**config.mk**
```make
export PLATFORM = ihp-sg13g2
export DESIGN_NAME = pe_driver
export DESIGN_NICKNAME = d
export VERILOG_FILES = /design/src/rtl/pe_pkg.sv /design/src/rtl/pe_driver.sv
export SDC_FILE = /design/constraint.sdc
export NUM_CORES = 1
export LEC_CHECK = 0
export BUFFER_PORTS_ARGS = -buffer_cell sg13g2_buf_2
export CAP_MARGIN = 20
export CORE_ASPECT_RATIO = 1.5
export CORE_MARGIN = 20
export CORE_UTILIZATION = 51
export DETAILED_ROUTE_END_ITERATION = 8
export PLACE_DENSITY = 0.83
export SYNTH_ARGS = -nofsm -noshare
export SYNTH_HDL_FRONTEND = slang
export SYNTH_SLANG_ARGS = --single-unit
```
**constraint.sdc**
```tcl
create_clock -name clk -period 2.5 [get_ports clk]
set_input_delay 0 -clock clk [delete_from_list [all_inputs] [get_ports clk]]
set_output_delay 0 -clock clk [all_outputs]
set_load 0.05 [all_outputs]
```
**src/rtl/pe_pkg.sv**
```systemverilog
// Shared defaults and FSM state encoding for the PE row driver.
package pe_pkg;

  localparam int unsigned DefInwidth    = 16;
  localparam int unsigned DefFilS       = 3;
  localparam int unsigned DefDiW        = 7;
  localparam int unsigned DefDoW        = 5;
  localparam int unsigned DefTimeoutCyc = 32;

  typedef enum logic [1:0] {
    StIdle,
    StIssue,
    StWait,
    StEmit
  } pe_state_e;

endpackage

```
**src/rtl/pe_driver.sv**
```systemverilog
// Feeds filter/ifmap row pairs to a PE and accumulates FIL_S partial-sum rows per output row.
// Optional WAIT watchdog: define PE_DRIVER_TIMEOUT_EN.
module pe_driver
  import pe_pkg::*;
#(
  parameter int unsigned INWIDTH     = DefInwidth,
  parameter int unsigned FIL_S       = DefFilS,
  parameter int unsigned DI_W        = DefDiW,
  parameter int unsigned DO_W        = DefDoW,
  parameter int unsigned TIMEOUT_CYC = DefTimeoutCyc
) (
  input  logic                           clk,
  input  logic                           rst,
  input  logic                           row_valid,
  output logic                           row_ready,
  input  logic [FIL_S-1:0][INWIDTH-1:0]  filt_row,
  input  logic [DI_W-1:0][INWIDTH-1:0]   ifmap_row,
  output logic                           pe_en,
  output logic [FIL_S-1:0][INWIDTH-1:0]  pe_filter,
  output logic [DI_W-1:0][INWIDTH-1:0]   pe_data,
  output logic [DO_W-1:0][INWIDTH-1:0]   pe_psum,
  input  logic                           pe_done,
  input  logic [DO_W-1:0][INWIDTH-1:0]   pe_psum_out,
  output logic                           out_valid,
  input  logic                           out_ready,
  output logic [DO_W-1:0][INWIDTH-1:0]   out_psum,
  output logic                           err
);

  localparam int unsigned CntW = (FIL_S > 1) ? $clog2(FIL_S + 1) : 1;

  pe_state_e                       state_q, state_d;
  logic [FIL_S-1:0][INWIDTH-1:0]   filt_q, filt_d;
  logic [DI_W-1:0][INWIDTH-1:0]    data_q, data_d;
  logic [DO_W-1:0][INWIDTH-1:0]    acc_q, acc_d;
  logic [CntW-1:0]                 cnt_q, cnt_d, cnt_inc;
  logic                            err_q, err_d;
  logic                            timeout;

`ifdef PE_DRIVER_TIMEOUT_EN
  localparam int unsigned WaitW = (TIMEOUT_CYC > 1) ? $clog2(TIMEOUT_CYC) : 1;

  logic [WaitW-1:0] wait_q, wait_d;

  always_ff @(posedge clk) begin
    if (rst) begin
      wait_q <= '0;
    end else begin
      wait_q <= wait_d;
    end
  end

  // Counter restarts from zero on every entry into WAIT.
  always_comb begin
    wait_d = '0;
    if (state_q == StWait && !pe_done) begin
      wait_d = wait_q + 1'b1;
    end
  end

  assign timeout = (state_q == StWait) && !pe_done && (wait_q == WaitW'(TIMEOUT_CYC - 1));
`else
  assign timeout = 1'b0;
`endif

  always_ff @(posedge clk) begin
    if (rst) begin
      state_q <= StIdle;
      filt_q  <= '0;
      data_q  <= '0;
      acc_q   <= '0;
      cnt_q   <= '0;
      err_q   <= 1'b0;
    end else begin
      state_q <= state_d;
      filt_q  <= filt_d;
      data_q  <= data_d;
      acc_q   <= acc_d;
      cnt_q   <= cnt_d;
      err_q   <= err_d;
    end
  end

  assign cnt_inc = cnt_q + CntW'(1);

  always_comb begin
    state_d = state_q;
    filt_d  = filt_q;
    data_d  = data_q;
    acc_d   = acc_q;
    cnt_d   = cnt_q;
    err_d   = err_q;

    // A done pulse with no request outstanding is a protocol error; its data is dropped.
    if (pe_done && state_q != StWait) begin
      err_d = 1'b1;
    end

    unique case (state_q)
      StIdle: begin
        if (row_valid) begin
          filt_d  = filt_row;
          data_d  = ifmap_row;
          state_d = StIssue;
        end
      end
      StIssue: begin
        state_d = StWait;
      end
      StWait: begin
        if (pe_done) begin
          acc_d   = pe_psum_out;
          cnt_d   = cnt_inc;
          state_d = (cnt_inc == CntW'(FIL_S)) ? StEmit : StIdle;
        end else if (timeout) begin
          err_d   = 1'b1;
          acc_d   = '0;
          cnt_d   = '0;
          state_d = StIdle;
        end
      end
      StEmit: begin
        if (out_ready) begin
          acc_d   = '0;
          cnt_d   = '0;
          state_d = StIdle;
        end
      end
    endcase
  end

  // Handshake/status outputs are forced low while reset is asserted.
  assign row_ready = !rst && (state_q == StIdle);
  assign pe_en     = !rst && (state_q == StIssue);
  assign out_valid = !rst && (state_q == StEmit);
  assign err       = !rst && err_q;

  assign pe_filter = filt_q;
  assign pe_data   = data_q;
  assign pe_psum   = acc_q;
  assign out_psum  = acc_q;

endmodule

```
==> summary.txt, run 1 <==
Power
  – Int Pwr: 0.00825 W
  – Power density cells: 323 nW/um^2
  – Worst VDD drop: 6260 uV
  – Switch share: 0.211
  – Net Sw Power: 0.00220 W
  – Clock Power Share: 0.320
  – Flop pwr share: 0.540
  – Gate power share: 0.140
  – Leakage: 889 nW

GRT
  – Pin count of the biggest net entering global routing: 9
  – Initial antenna violation count: 0
  – Gr ovfl total: 0
  – Global-route usage over all layers: 0.160
  – Vias in the first global route: 12365
  – Wire length of the first global-routing pass: 106 mm

Worst setup path
  – Class of the most critical setup path: flip-flop to flip-flop
  – Worst path cell trace: nand2b_2 -> nor3_2 -> buf_2 -> buf_1 -> nand2_2 -> o21ai_1
  – CP Capture Type: flip-flop
  – Critical Path RT: 2.63 ns
  – CP max FO: 8
  – R2R depth: 6
  – Crit path launch type: flip-flop
  – RR Startpoint: state_q[0]
  – Internal reg-to-reg setup slack: 0.86 ns
  – Slowest CP cell: nor3_2
  – Worst path max stage delay: 0.36 ns
  – Worst reg2reg endpoint: out_psum[70]
  – Critical path arrival: 1.77 ns

STA
  – Worst-margin pin slew: 0.438 ns
  – WHS: 0.0528 ns
  – Max Fclk: 610 MHz
  – Pins Over Slew Limit: 0
  – Layout Skew: 0.00933 ns
  – RSZ-0062 raised after global routing: no
  – Fin Setup TNS: 0 ns
  – Slew HR: 0.825
  – Max-fanout violation count: 0
  – Final Hold Viols: 0
  – Period utilization: 0.656
  – Final min period: 1.64 ns
  – Final setup viols: 0

Clocking
  – Clock-pin slew on the worst setup and hold paths: 0.03 ns
  – Skew-Pair Late Insertion Delay: 0.29 ns
  – CTS tree: done
  – Root buffer cell: buf_8
  – H-Tree Level Count: 3
  – Clock Sinks: 245
  – Clk buf depth: 3
  – Total CTS buffers: 40
  – Post-CTS Resized: 0

Routing
  – Vias per std cell: 5.69
  – First-pass detailed-route iteration total: 5
  – Initial DRC count: 1127
  – Routed wire length: 75.4 mm
  – Detailed-route via count: 12538
  – DR DRC count: 0
  – Final ANT Viol Nets: 0
  – Drt wl/cell: 34.2 um

Final layout
  – # diodes: 0
  – Share of cells above drive strength 1: 0.408
  – Most common cell after layout, fill and taps aside: buf_2
  – Final #Nets: 2448
  – Layout area overhead: 50.9%
  – Most frequent cells in the layout: buf_2, dfrbpq_1, tiehi

Min path
  – Hold crit path type: primary input to flip-flop
  – Min-delay src: row_valid
  – Min-Delay Endpoint: state_q[0]
  – Hold path depth: 3

Logic synthesis
  – Area share of the largest cell type after synthesis: 0.559
  – Sequential area share after synthesis: 0.559
  – Largest cells by area after synthesis: dfrbpq_1, nand2_2, nand2_1
  – YS warnings: 1
  – Gate Count Post-Synth: 1156
  – Mapped cell area: 21500 um^2
  – Register bit total from synthesis: 245
  – Synthesized area per cell: 18.6 um^2
  – Post-synth top area cell: dfrbpq_1
  – Distinct cells, synth: 24

Run status
  – Status: finished clean

Die
  – Rows: 65
  – Die H: 291 um
  – Core ar.: 41000 um^2
  – Die area: 60400 um^2
  – # IOs: 569
  – Horiz. Die Dim: 207 um
  – N_taps: 0
  – Starting density of the core: 0.523

Placement
  – Port Buffers: 568
  – Dpl hpwl: 47.8 mm
  – GPL Wtd Cong: 0.649

Job
  – Max-cap violations: 0
[Yosys cell counts, drive strengths merged]
| master | instances |
|---|---|
| a21o | 1 |
| a21oi | 164 |
| a22oi | 1 |
| and2 | 1 |
| buf | 155 |
| dfrbpq | 245 |
| inv | 84 |
| mux2 | 1 |
| nand2 | 404 |
| nand2b | 3 |
| nor2 | 5 |
| nor2b | 3 |
| nor3 | 5 |
| o21ai | 83 |
| tiehi | 1 |
[power groups by stage]
stage | logic (W) | clock network [W] | registers (W)
2_1_floorplan | 0.000551 | 0 | 0.00595
3_3_place_gp | 0.00111 | 0 | 0.00566
3_5_place_dp | 0.00113 | 0 | 0.00567
4_1_cts | 0.00138 | 0.00331 | 0.00563
5_1_grt | 0.00153 | 0.00348 | 0.00565
6_report | 0.00146 | 0.00335 | 0.00564
[cells by family (layout without fill, tap and decap cells)]
family	Yosys count	after routing	share of synthesized area
and+or+nand+nor	421	421	0.175
muxes	1	1	0.000845
AOI/OAI and AO/OA	249	249	0.131
other	1	245	0.000338
DFF	245	245	0.559
buffers and inverters	239	1042	0.134
[critical path, delay by kind of cell, from the launching register on]
kind / cells / cell delay (ns)
flip-flops: 1 / 0.23
AO/OA/AOI/OAI: 1 / 0.08
buffers and inverters: 2 / 0.54
AND/OR/NAND/NOR: 3 / 0.63
[how the worst max path moves through the flow]
stage	to	slack (ns)	startpoint
finish	out_psum[70]	0.86	state_q[0]
global route	out_psum[70]	0.78	state_q[0]
CTS	pe_filter[35]	0.97	state_q[0]
detailed placement	out_psum[38]	1.01	state_q[0]
global placement	out_psum[65]	1.05	state_q[0]
floorplan	pe_data[0]	1.55	state_q[1]
[metal layers]
metal / up-vias / GRT usage / routed length (um)
Metal2: 6184 / 0.409 / 37900
Metal5: - / 0.000410 / 115
Metal4: 14 / 0.0161 / 5160
Metal1: 5611 / - / -
Metal3: 729 / 0.235 / 32200
[area by class of cell]
type                            count  area (um^2)
Tie cell                          245         1780
Fill cell                        1369         8650
Multi-Input combinational cell    671         6580
Timing Repair Buffer              916         9890
Sequential cell                   245        12000
Inverter                           84          457
Clock buffer                       42         1690
[through the flow]
step                      cell area, um^2  total power [W]  worst slack, ns  std cells   util
after global routing                32400           0.0107            0.778       2203  0.789
after CTS                           32400           0.0103            0.965       2203  0.789
final                               32400           0.0105            0.861       2203  0.789
after global placement              26700          0.00677             1.05       1918  0.651
after floorplan                     23200          0.00650             1.55       1400      -
after detailed placement            26700          0.00680             1.01       1918  0.651
[registers in the layout (all words and copies together), names as in the netlist]
signal / cells
pe_data: 112
out_psum: 80
pe_filter: 48
cnt_q: 2
state_q: 2
err_q: 1
[repair_timing]
| action | CTS | global route |
|---|---|---|
| hold buffers | 243 | 0 |
| endpoints found under the setup margin | 0 | 0 |
| hold endpoints to repair | 242 | 0 |
| setup buffers | 0 | 0 |
No activity file was read; power rests on OpenSTA's default activity.
==> run 2, diff against run 1 <==
--- a/config.mk
+++ b/config.mk
@@ -9,9 +9,9 @@
 export CAP_MARGIN = 20
 export CORE_ASPECT_RATIO = 1.5
 export CORE_MARGIN = 20
-export CORE_UTILIZATION = 51
+export CORE_UTILIZATION = 49
 export DETAILED_ROUTE_END_ITERATION = 8
-export PLACE_DENSITY = 0.83
+export PLACE_DENSITY = 0.8
 export SYNTH_ARGS = -nofsm -noshare
 export SYNTH_HDL_FRONTEND = slang
 export SYNTH_SLANG_ARGS = --single-unit
==> constraint.sdc (replaced) <==
create_clock -name clk -period 1.52 [get_ports clk]
set_input_delay 0 -clock clk [delete_from_list [all_inputs] [get_ports clk]]
set_output_delay 0 -clock clk [all_outputs]
set_load 0.05 [all_outputs]
==> run 2 against run 1 <==
Effect of this change: non-clock buffer count is 17 higher; worst hold slack worse by 0.028 ns; global-route usage decreased by 0.86 points; via count fell by 1.3%; flip-flop and latch count unchanged; register-to-register slack worse by 0.72 ns; worst setup slack worse by 0.72 ns; core utilization fell by 3.0 points; maximum frequency rose by 19%; critical path depth rose by 1; highest routed layer unchanged.
==> summary.txt, run 2 (same netlist as run 1, synthesis figures left out) <==
Worst setup path
  – Crit path launch type: flip-flop
  – Class of the most critical setup path: flip-flop to flip-flop
  – Worst path max stage delay: 0.38 ns (+0.02 ns)
  – Critical Path RT: 1.69 ns (-0.94 ns)
  – Critical path arrival: 1.55 ns (-0.22 ns)
  – CP Capture Type: flip-flop
  – CP max FO: 8 (unchanged)
  – Worst path cell trace: nor2_2 -> and2_2 -> buf_8 -> buf_1 -> nand2_1 -> a21oi_1 -> dlygate4sd3_1
  – Slowest CP cell: dlygate4sd3_1
  – Cell family with most CP delay: buffers and inverters
  – Bufs and invs on worst path: 3 (+1)

STA
  – Final min period: 1.38 ns (-0.258 ns)
  – Final setup viols: 0 (unchanged)
  – Worst-margin pin slew: 0.277 ns (-0.161 ns)
  – Slew HR: 0.889 (+0.0641)
  – Pins Over Slew Limit: 0 (unchanged)
  – Layout Skew: 0.00538 ns (-0.00395 ns)
  – Max-fanout violation count: 0 (unchanged)
  – Final Hold Viols: 0 (unchanged)
  – Max Fclk: 724 MHz (+19%)
  – Period utilization: 0.909 (+0.253)
  – WHS: 0.0249 ns (-0.0279 ns)
  – Fin Setup TNS: 0 ns (unchanged)
  – RSZ-0062 raised after global routing: no

Clocking
  – Clk buf depth: 3 (unchanged)
  – Skew-Pair Late Insertion Delay: 0.29 ns (about the same)
  – Clock-pin slew on the worst setup and hold paths: 0.03 ns (about the same)
  – CTS tree: done
  – Clock Sinks: 245 (unchanged)
  – Root buffer cell: buf_8
  – Total CTS buffers: 40 (unchanged)
  – H-Tree Level Count: 3 (unchanged)

Die
  – Horiz. Die Dim: 211 um (+1.6%)
  – Die area: 62500 um^2 (+3.4%)
  – Die H: 296 um (+1.7%)
  – Starting density of the core: 0.497 (-0.0256)
  – N_taps: 0 (unchanged)
  – # IOs: 569 (unchanged)
  – Rows: 67 (+3.1%)
  – Core ar.: 43200 um^2 (+5.2%)

Routing
  – Drt wl/cell: 33.2 um (-2.9%)
  – DR DRC count: 0 (unchanged)
  – Final ANT Viol Nets: 0 (unchanged)
  – Routed wire length: 73.7 mm (-2.1%)
  – First-pass detailed-route iteration total: 5 (unchanged)
  – Initial DRC count: 1135 (+0.71%)
  – Detailed-route via count: 12374 (-1.3%)
  – Vias per std cell: 5.57 (-2.1%)

Final layout
  – Share of cells above drive strength 1: 0.418 (+0.00994)
  – Layout area overhead: 52.6%
  – Final #Nets: 2465 (+0.69%)
  – Max reg flops: 112 (unchanged)
  – # diodes: 0 (unchanged)
  – Most common cell after layout, fill and taps aside: buf_2
  – Most frequent cells in the layout: buf_2, tiehi, dfrbpq_1

GRT
  – Global-route usage over all layers: 0.152 (-0.00859)
  – Vias in the first global route: 12415 (+0.40%)
  – Pin count of the biggest net entering global routing: 9 (unchanged)
  – Gr ovfl total: 0 (unchanged)
  – Wire length of the first global-routing pass: 106 mm (-0.59%)
  – Initial antenna violation count: 0 (unchanged)

Power
  – Worst VDD drop: 13200 uV (+110%)
  – Switch share: 0.208 (-0.00264)
  – Leakage: 1000 nW (+13%)
  – Power density cells: 525 nW/um^2 (+63%)
  – Clock Power Share: 0.319 (about the same)
  – Gate power share: 0.142 (+0.002)
  – Net Sw Power: 0.00358 W (+62%)
  – Flop pwr share: 0.539 (about the same)
  – Int Pwr: 0.0136 W (+65%)

Placement
  – GPL Wtd Cong: 0.650 (+0.26%)
  – Dpl hpwl: 47.1 mm (-1.6%)
  – Port Buffers: 568 (unchanged)

Run status
  – Status: finished clean

Min path
  – Hold crit path type: primary input to flip-flop

Job
  – Max-cap violations: 0 (unchanged)
[run 2: timing repair]
item | in CTS | in global routing
endpoints found under the setup margin | 0 | 1
hold buffers | 243 | 0
endpoints found under the hold margin | 241 | 0
gates resized for setup | 0 | 3
setup buffers | 0 | 0
[run 2: metal layers]
metal	up-vias	GRT usage	wire, um
Metal1	5660	-	-
Metal2	6059	0.389	37000
Metal3	645	0.223	31400
Metal4	10	0.0144	5220
Metal5	-	0	85
[run 2: final timing paths]
| path | from | endpoint | slack (ns) | cells after the start |
|---|---|---|---|---|
| setup / recovery | state_q[0] | pe_filter[24] | 0.14 | 7 |
| hold / removal | pe_done | err_q | 0.02 | 3 |
| setup reg to reg | state_q[0] | pe_filter[24] | 0.14 | 7 |
| hold reg to reg | pe_filter[30] | pe_filter[30] | 0.30 | 2 |
[run 2: worst register-to-register path: stages (launching register included)]
cell	delay, ns
dfrbpq_2	0.21
nor2_2	0.07
and2_2	0.17
buf_8	0.11
buf_1	0.16
nand2_1	0.09
a21oi_1	0.07
dlygate4sd3_1	0.38
[run 2: area by class of cell]
type	count	area (um^2)
Clock buffer	42	1690
Inverter	84	457
Timing Repair Buffer	933	10200
Sequential cell	245	12000
Fill cell	1536	10400
Tie cell	245	1780
Multi-Input combinational cell	671	6580
[run 2: per-stage QoR]
stage | instances | area [um^2] | power [W] | worst slack, ns | utilization
floorplan | 1400 | 23200 | 0.0107 | 0.575 | -
global placement | 1935 | 27100 | 0.0112 | 0.350 | 0.628
detailed placement | 1936 | 27100 | 0.0112 | 0.225 | 0.628
CTS | 2221 | 32700 | 0.0170 | 0.0169 | 0.759
global route | 2220 | 32700 | 0.0176 | 0.0163 | 0.759
finish | 2220 | 32700 | 0.0172 | 0.139 | 0.759
[run 2: power groups by stage]
stage / logic (W) / registers [W] / clock network (W)
floorplan: 0.000906 / 0.00978 / 0
finish: 0.00244 / 0.00927 / 0.00548
global route: 0.00256 / 0.00929 / 0.00573
CTS: 0.00232 / 0.00925 / 0.00545
global placement: 0.00189 / 0.00931 / 0
detailed placement: 0.00191 / 0.00932 / 0
==> run 3, diff against run 2 <==
--- a/config.mk
+++ b/config.mk
@@ -7,9 +7,11 @@
 export LEC_CHECK = 0
 export BUFFER_PORTS_ARGS = -buffer_cell sg13g2_buf_2
 export CAP_MARGIN = 20
+export CELL_PAD_IN_SITES_DETAIL_PLACEMENT = 0
+export CELL_PAD_IN_SITES_GLOBAL_PLACEMENT = 1
 export CORE_ASPECT_RATIO = 1.5
 export CORE_MARGIN = 20
-export CORE_UTILIZATION = 49
+export CORE_UTILIZATION = 38
 export DETAILED_ROUTE_END_ITERATION = 8
 export PLACE_DENSITY = 0.8
 export SYNTH_ARGS = -nofsm -noshare
==> run 3 against run 2 <==
Effect of this change: worst hold slack improved by 0.015 ns; critical path type unchanged; via count decreased by 13%; die area increased by 24%; register-to-register slack improved by 0.10 ns; highest routed layer is now Metal4; critical endpoint is now pe_data[75].
==> summary.txt, run 3 (same netlist as run 1, synthesis figures left out) <==
Worst setup path
  – Crit path launch type: flip-flop
  – RR Startpoint: state_q[0]
  – Class of the most critical setup path: flip-flop to flip-flop
  – Critical Path RT: 1.64 ns (-0.05 ns)
  – CP max FO: 8 (unchanged)
  – Critical path arrival: 1.40 ns (-0.15 ns)
  – R2R depth: 7 (unchanged)
  – Worst reg2reg endpoint: pe_data[75]
  – Internal reg-to-reg setup slack: 0.24 ns (+0.10 ns)
  – CP Capture Type: flip-flop

Routing
  – Final ANT Viol Nets: 0 (unchanged)
  – First-pass detailed-route iteration total: 4 (-1)
  – Routed wire length: 62.1 mm (-16%)
  – Initial DRC count: 428 (-62%)
  – DR DRC count: 0 (unchanged)
  – Drt wl/cell: 28.0 um (-16%)
  – Vias per std cell: 4.85 (-13%)
  – Detailed-route via count: 10747 (-13%)

Placement
  – Port Buffers: 568 (unchanged)
  – GPL Wtd Cong: 0.635 (-2.4%)
  – Dpl hpwl: 47.8 mm (+1.6%)

Die
  – Horiz. Die Dim: 234 um (+11%)
  – Die area: 77500 um^2 (+24%)
  – Starting density of the core: 0.386 (-0.111)
  – Rows: 76 (+13%)
  – N_taps: 0 (unchanged)
  – Core ar.: 55600 um^2 (+29%)
  – # IOs: 569 (unchanged)
  – Die H: 331 um (+12%)

Clocking
  – CTS hold repair buffers: 242 (-0.41%)
  – CTS tree: done
  – Total CTS buffers: 40 (unchanged)
  – Skew-Pair Late Insertion Delay: 0.26 ns (-0.03 ns)
  – Clk buf depth: 3 (unchanged)
  – Clock Sinks: 245 (unchanged)
  – Root buffer cell: buf_16
  – Clock-pin slew on the worst setup and hold paths: 0.03 ns (about the same)
  – H-Tree Level Count: 3 (unchanged)
  – Post-CTS Resized: 0 (unchanged)
  – Setup Fix Bufs, Post-CTS: 0 (unchanged)

STA
  – Fin Setup TNS: 0 ns (unchanged)
  – Final setup viols: 0 (unchanged)
  – Final min period: 1.28 ns (-0.103 ns)
  – Slew HR: 0.878 (-0.0117)
  – Pins Over Slew Limit: 0 (unchanged)
  – Layout Skew: 0.00377 ns (-0.00160 ns)
  – Final Hold Viols: 0 (unchanged)
  – RSZ-0062 raised after global routing: no
  – Max Fclk: 782 MHz (+8.0%)
  – Max-fanout violation count: 0 (unchanged)
  – Period utilization: 0.841 (-0.0675)
  – Worst-margin pin slew: 0.306 ns (+0.0293 ns)

Power
  – Worst VDD drop: 8360 uV (-37%)
  – Power density cells: 535 nW/um^2 (+1.9%)
  – Leakage: 1720 nW (+71%)

Run status
  – Status: finished clean

Final layout
  – Seq. cell area: 12000 um^2 (about the same)
  – # diodes: 0 (unchanged)
  – Most common cell after layout, fill and taps aside: buf_2
  – Max reg flops: 112 (unchanged)
  – Most frequent cells in the layout: buf_2, dfrbpq_1, tiehi
  – Layout area overhead: 52.7% (about the same)
  – Filler Cell Count: 2799 (+82%)
  – Share of cells above drive strength 1: 0.415 (-0.00286)
  – Multi-input logic area: 6580 um^2 (unchanged)
  – Final #Nets: 2461 (-0.16%)
  – Post-Route Utilization: 0.590 (-0.169)

Min path
  – Min-Delay Endpoint: state_q[0]
  – Hold path depth: 3 (unchanged)
  – Min-delay src: rst
  – Hold crit path type: primary input to flip-flop

GRT
  – Metal4 Usage GRT: 0.00238 (-0.0120)
  – Grt Metal3 use: 0.175 (-0.0483)
  – Vias in the first global route: 11718 (-5.6%)
  – Pin count of the biggest net entering global routing: 9 (unchanged)
  – Initial antenna violation count: 0 (unchanged)
  – Wire length of the first global-routing pass: 89.7 mm (-15%)
  – Metal2 Usage GRT: 0.240 (-0.149)
  – Global-route usage over all layers: 0.103 (-0.0492)
  – Top Usage Layer GRT: Metal2
  – Gr ovfl total: 0 (unchanged)

Job
  – Max-cap violations: 0 (unchanged)
run 3: changes by cell type in the layout (fill, tap and decap cells not counted):
| cell | change |
|---|---|
| dfrbpq_1 | +1 |
| buf_4 | -2 |
| dfrbpq_2 | -1 |
| dlygate4sd3_1 | -1 |
| buf_8 | -17 |
| buf_1 | +4 |
| buf_16 | +9 |
| buf_2 | +3 |
run 3: final cells by class:
| type | instances | area share |
|---|---|---|
| multi-input combinational | 671 | 0.201 |
| clock buffer | 42 | 0.0575 |
| timing repair buffer | 929 | 0.307 |
| sequential | 245 | 0.366 |
| inverter | 84 | 0.0140 |
| tie | 245 | 0.0543 |
run 3: worst max-delay path, cell delays in order, from the launching register on:
cell and delay (ns):
dfrbpq_1 0.23, nor2_2 0.09, and2_2 0.15, buf_8 0.10, buf_1 0.09, buf_1 0.28, nand2_2 0.12, a21oi_2 0.08
run 3: per-layer routing:
metal	wire length, um	vias to the layer above	part of all wire
Metal1	-	5649	-
Metal3	30100	121	0.48
Metal2	31000	4977	0.50
Metal5	0	-	0
Metal4	1020	0	0.016
run 3: through the flow:
step           instance area (um^2)  hold slack (ns)  total power (W)  setup slack, ns  std cells
2_1_floorplan                 23200           0.0887           0.0107            0.575       1400
3_3_place_gp                  26900            0.156           0.0112            0.324       1931
3_5_place_dp                  26900            0.158           0.0112            0.292       1932
4_1_cts                       32800           0.0123           0.0176            0.255       2216
5_1_grt                       32800           0.0388           0.0180            0.102       2216
6_report                      32800           0.0394           0.0175            0.241       2216
run 3: how the worst max path moves through the flow:
stage / cells past startpoint / endpoint / slack (ns) / from
after CTS: 9 / pe_data[2] / 0.25 / state_q[0]
after global routing: 9 / pe_data[2] / 0.10 / state_q[0]
after detailed placement: 9 / pe_data[2] / 0.29 / state_q[0]
after global placement: 7 / pe_filter[13] / 0.32 / state_q[0]
final: 7 / pe_data[75] / 0.24 / state_q[0]
after floorplan: 8 / pe_data[0] / 0.57 / state_q[1]
run 3: power breakdown:
part           internal (W)  switching [W]
Clock               0.00397        0.00196
Combinational      0.000920        0.00141
Sequential          0.00913       0.000120
Total                0.0140        0.00349
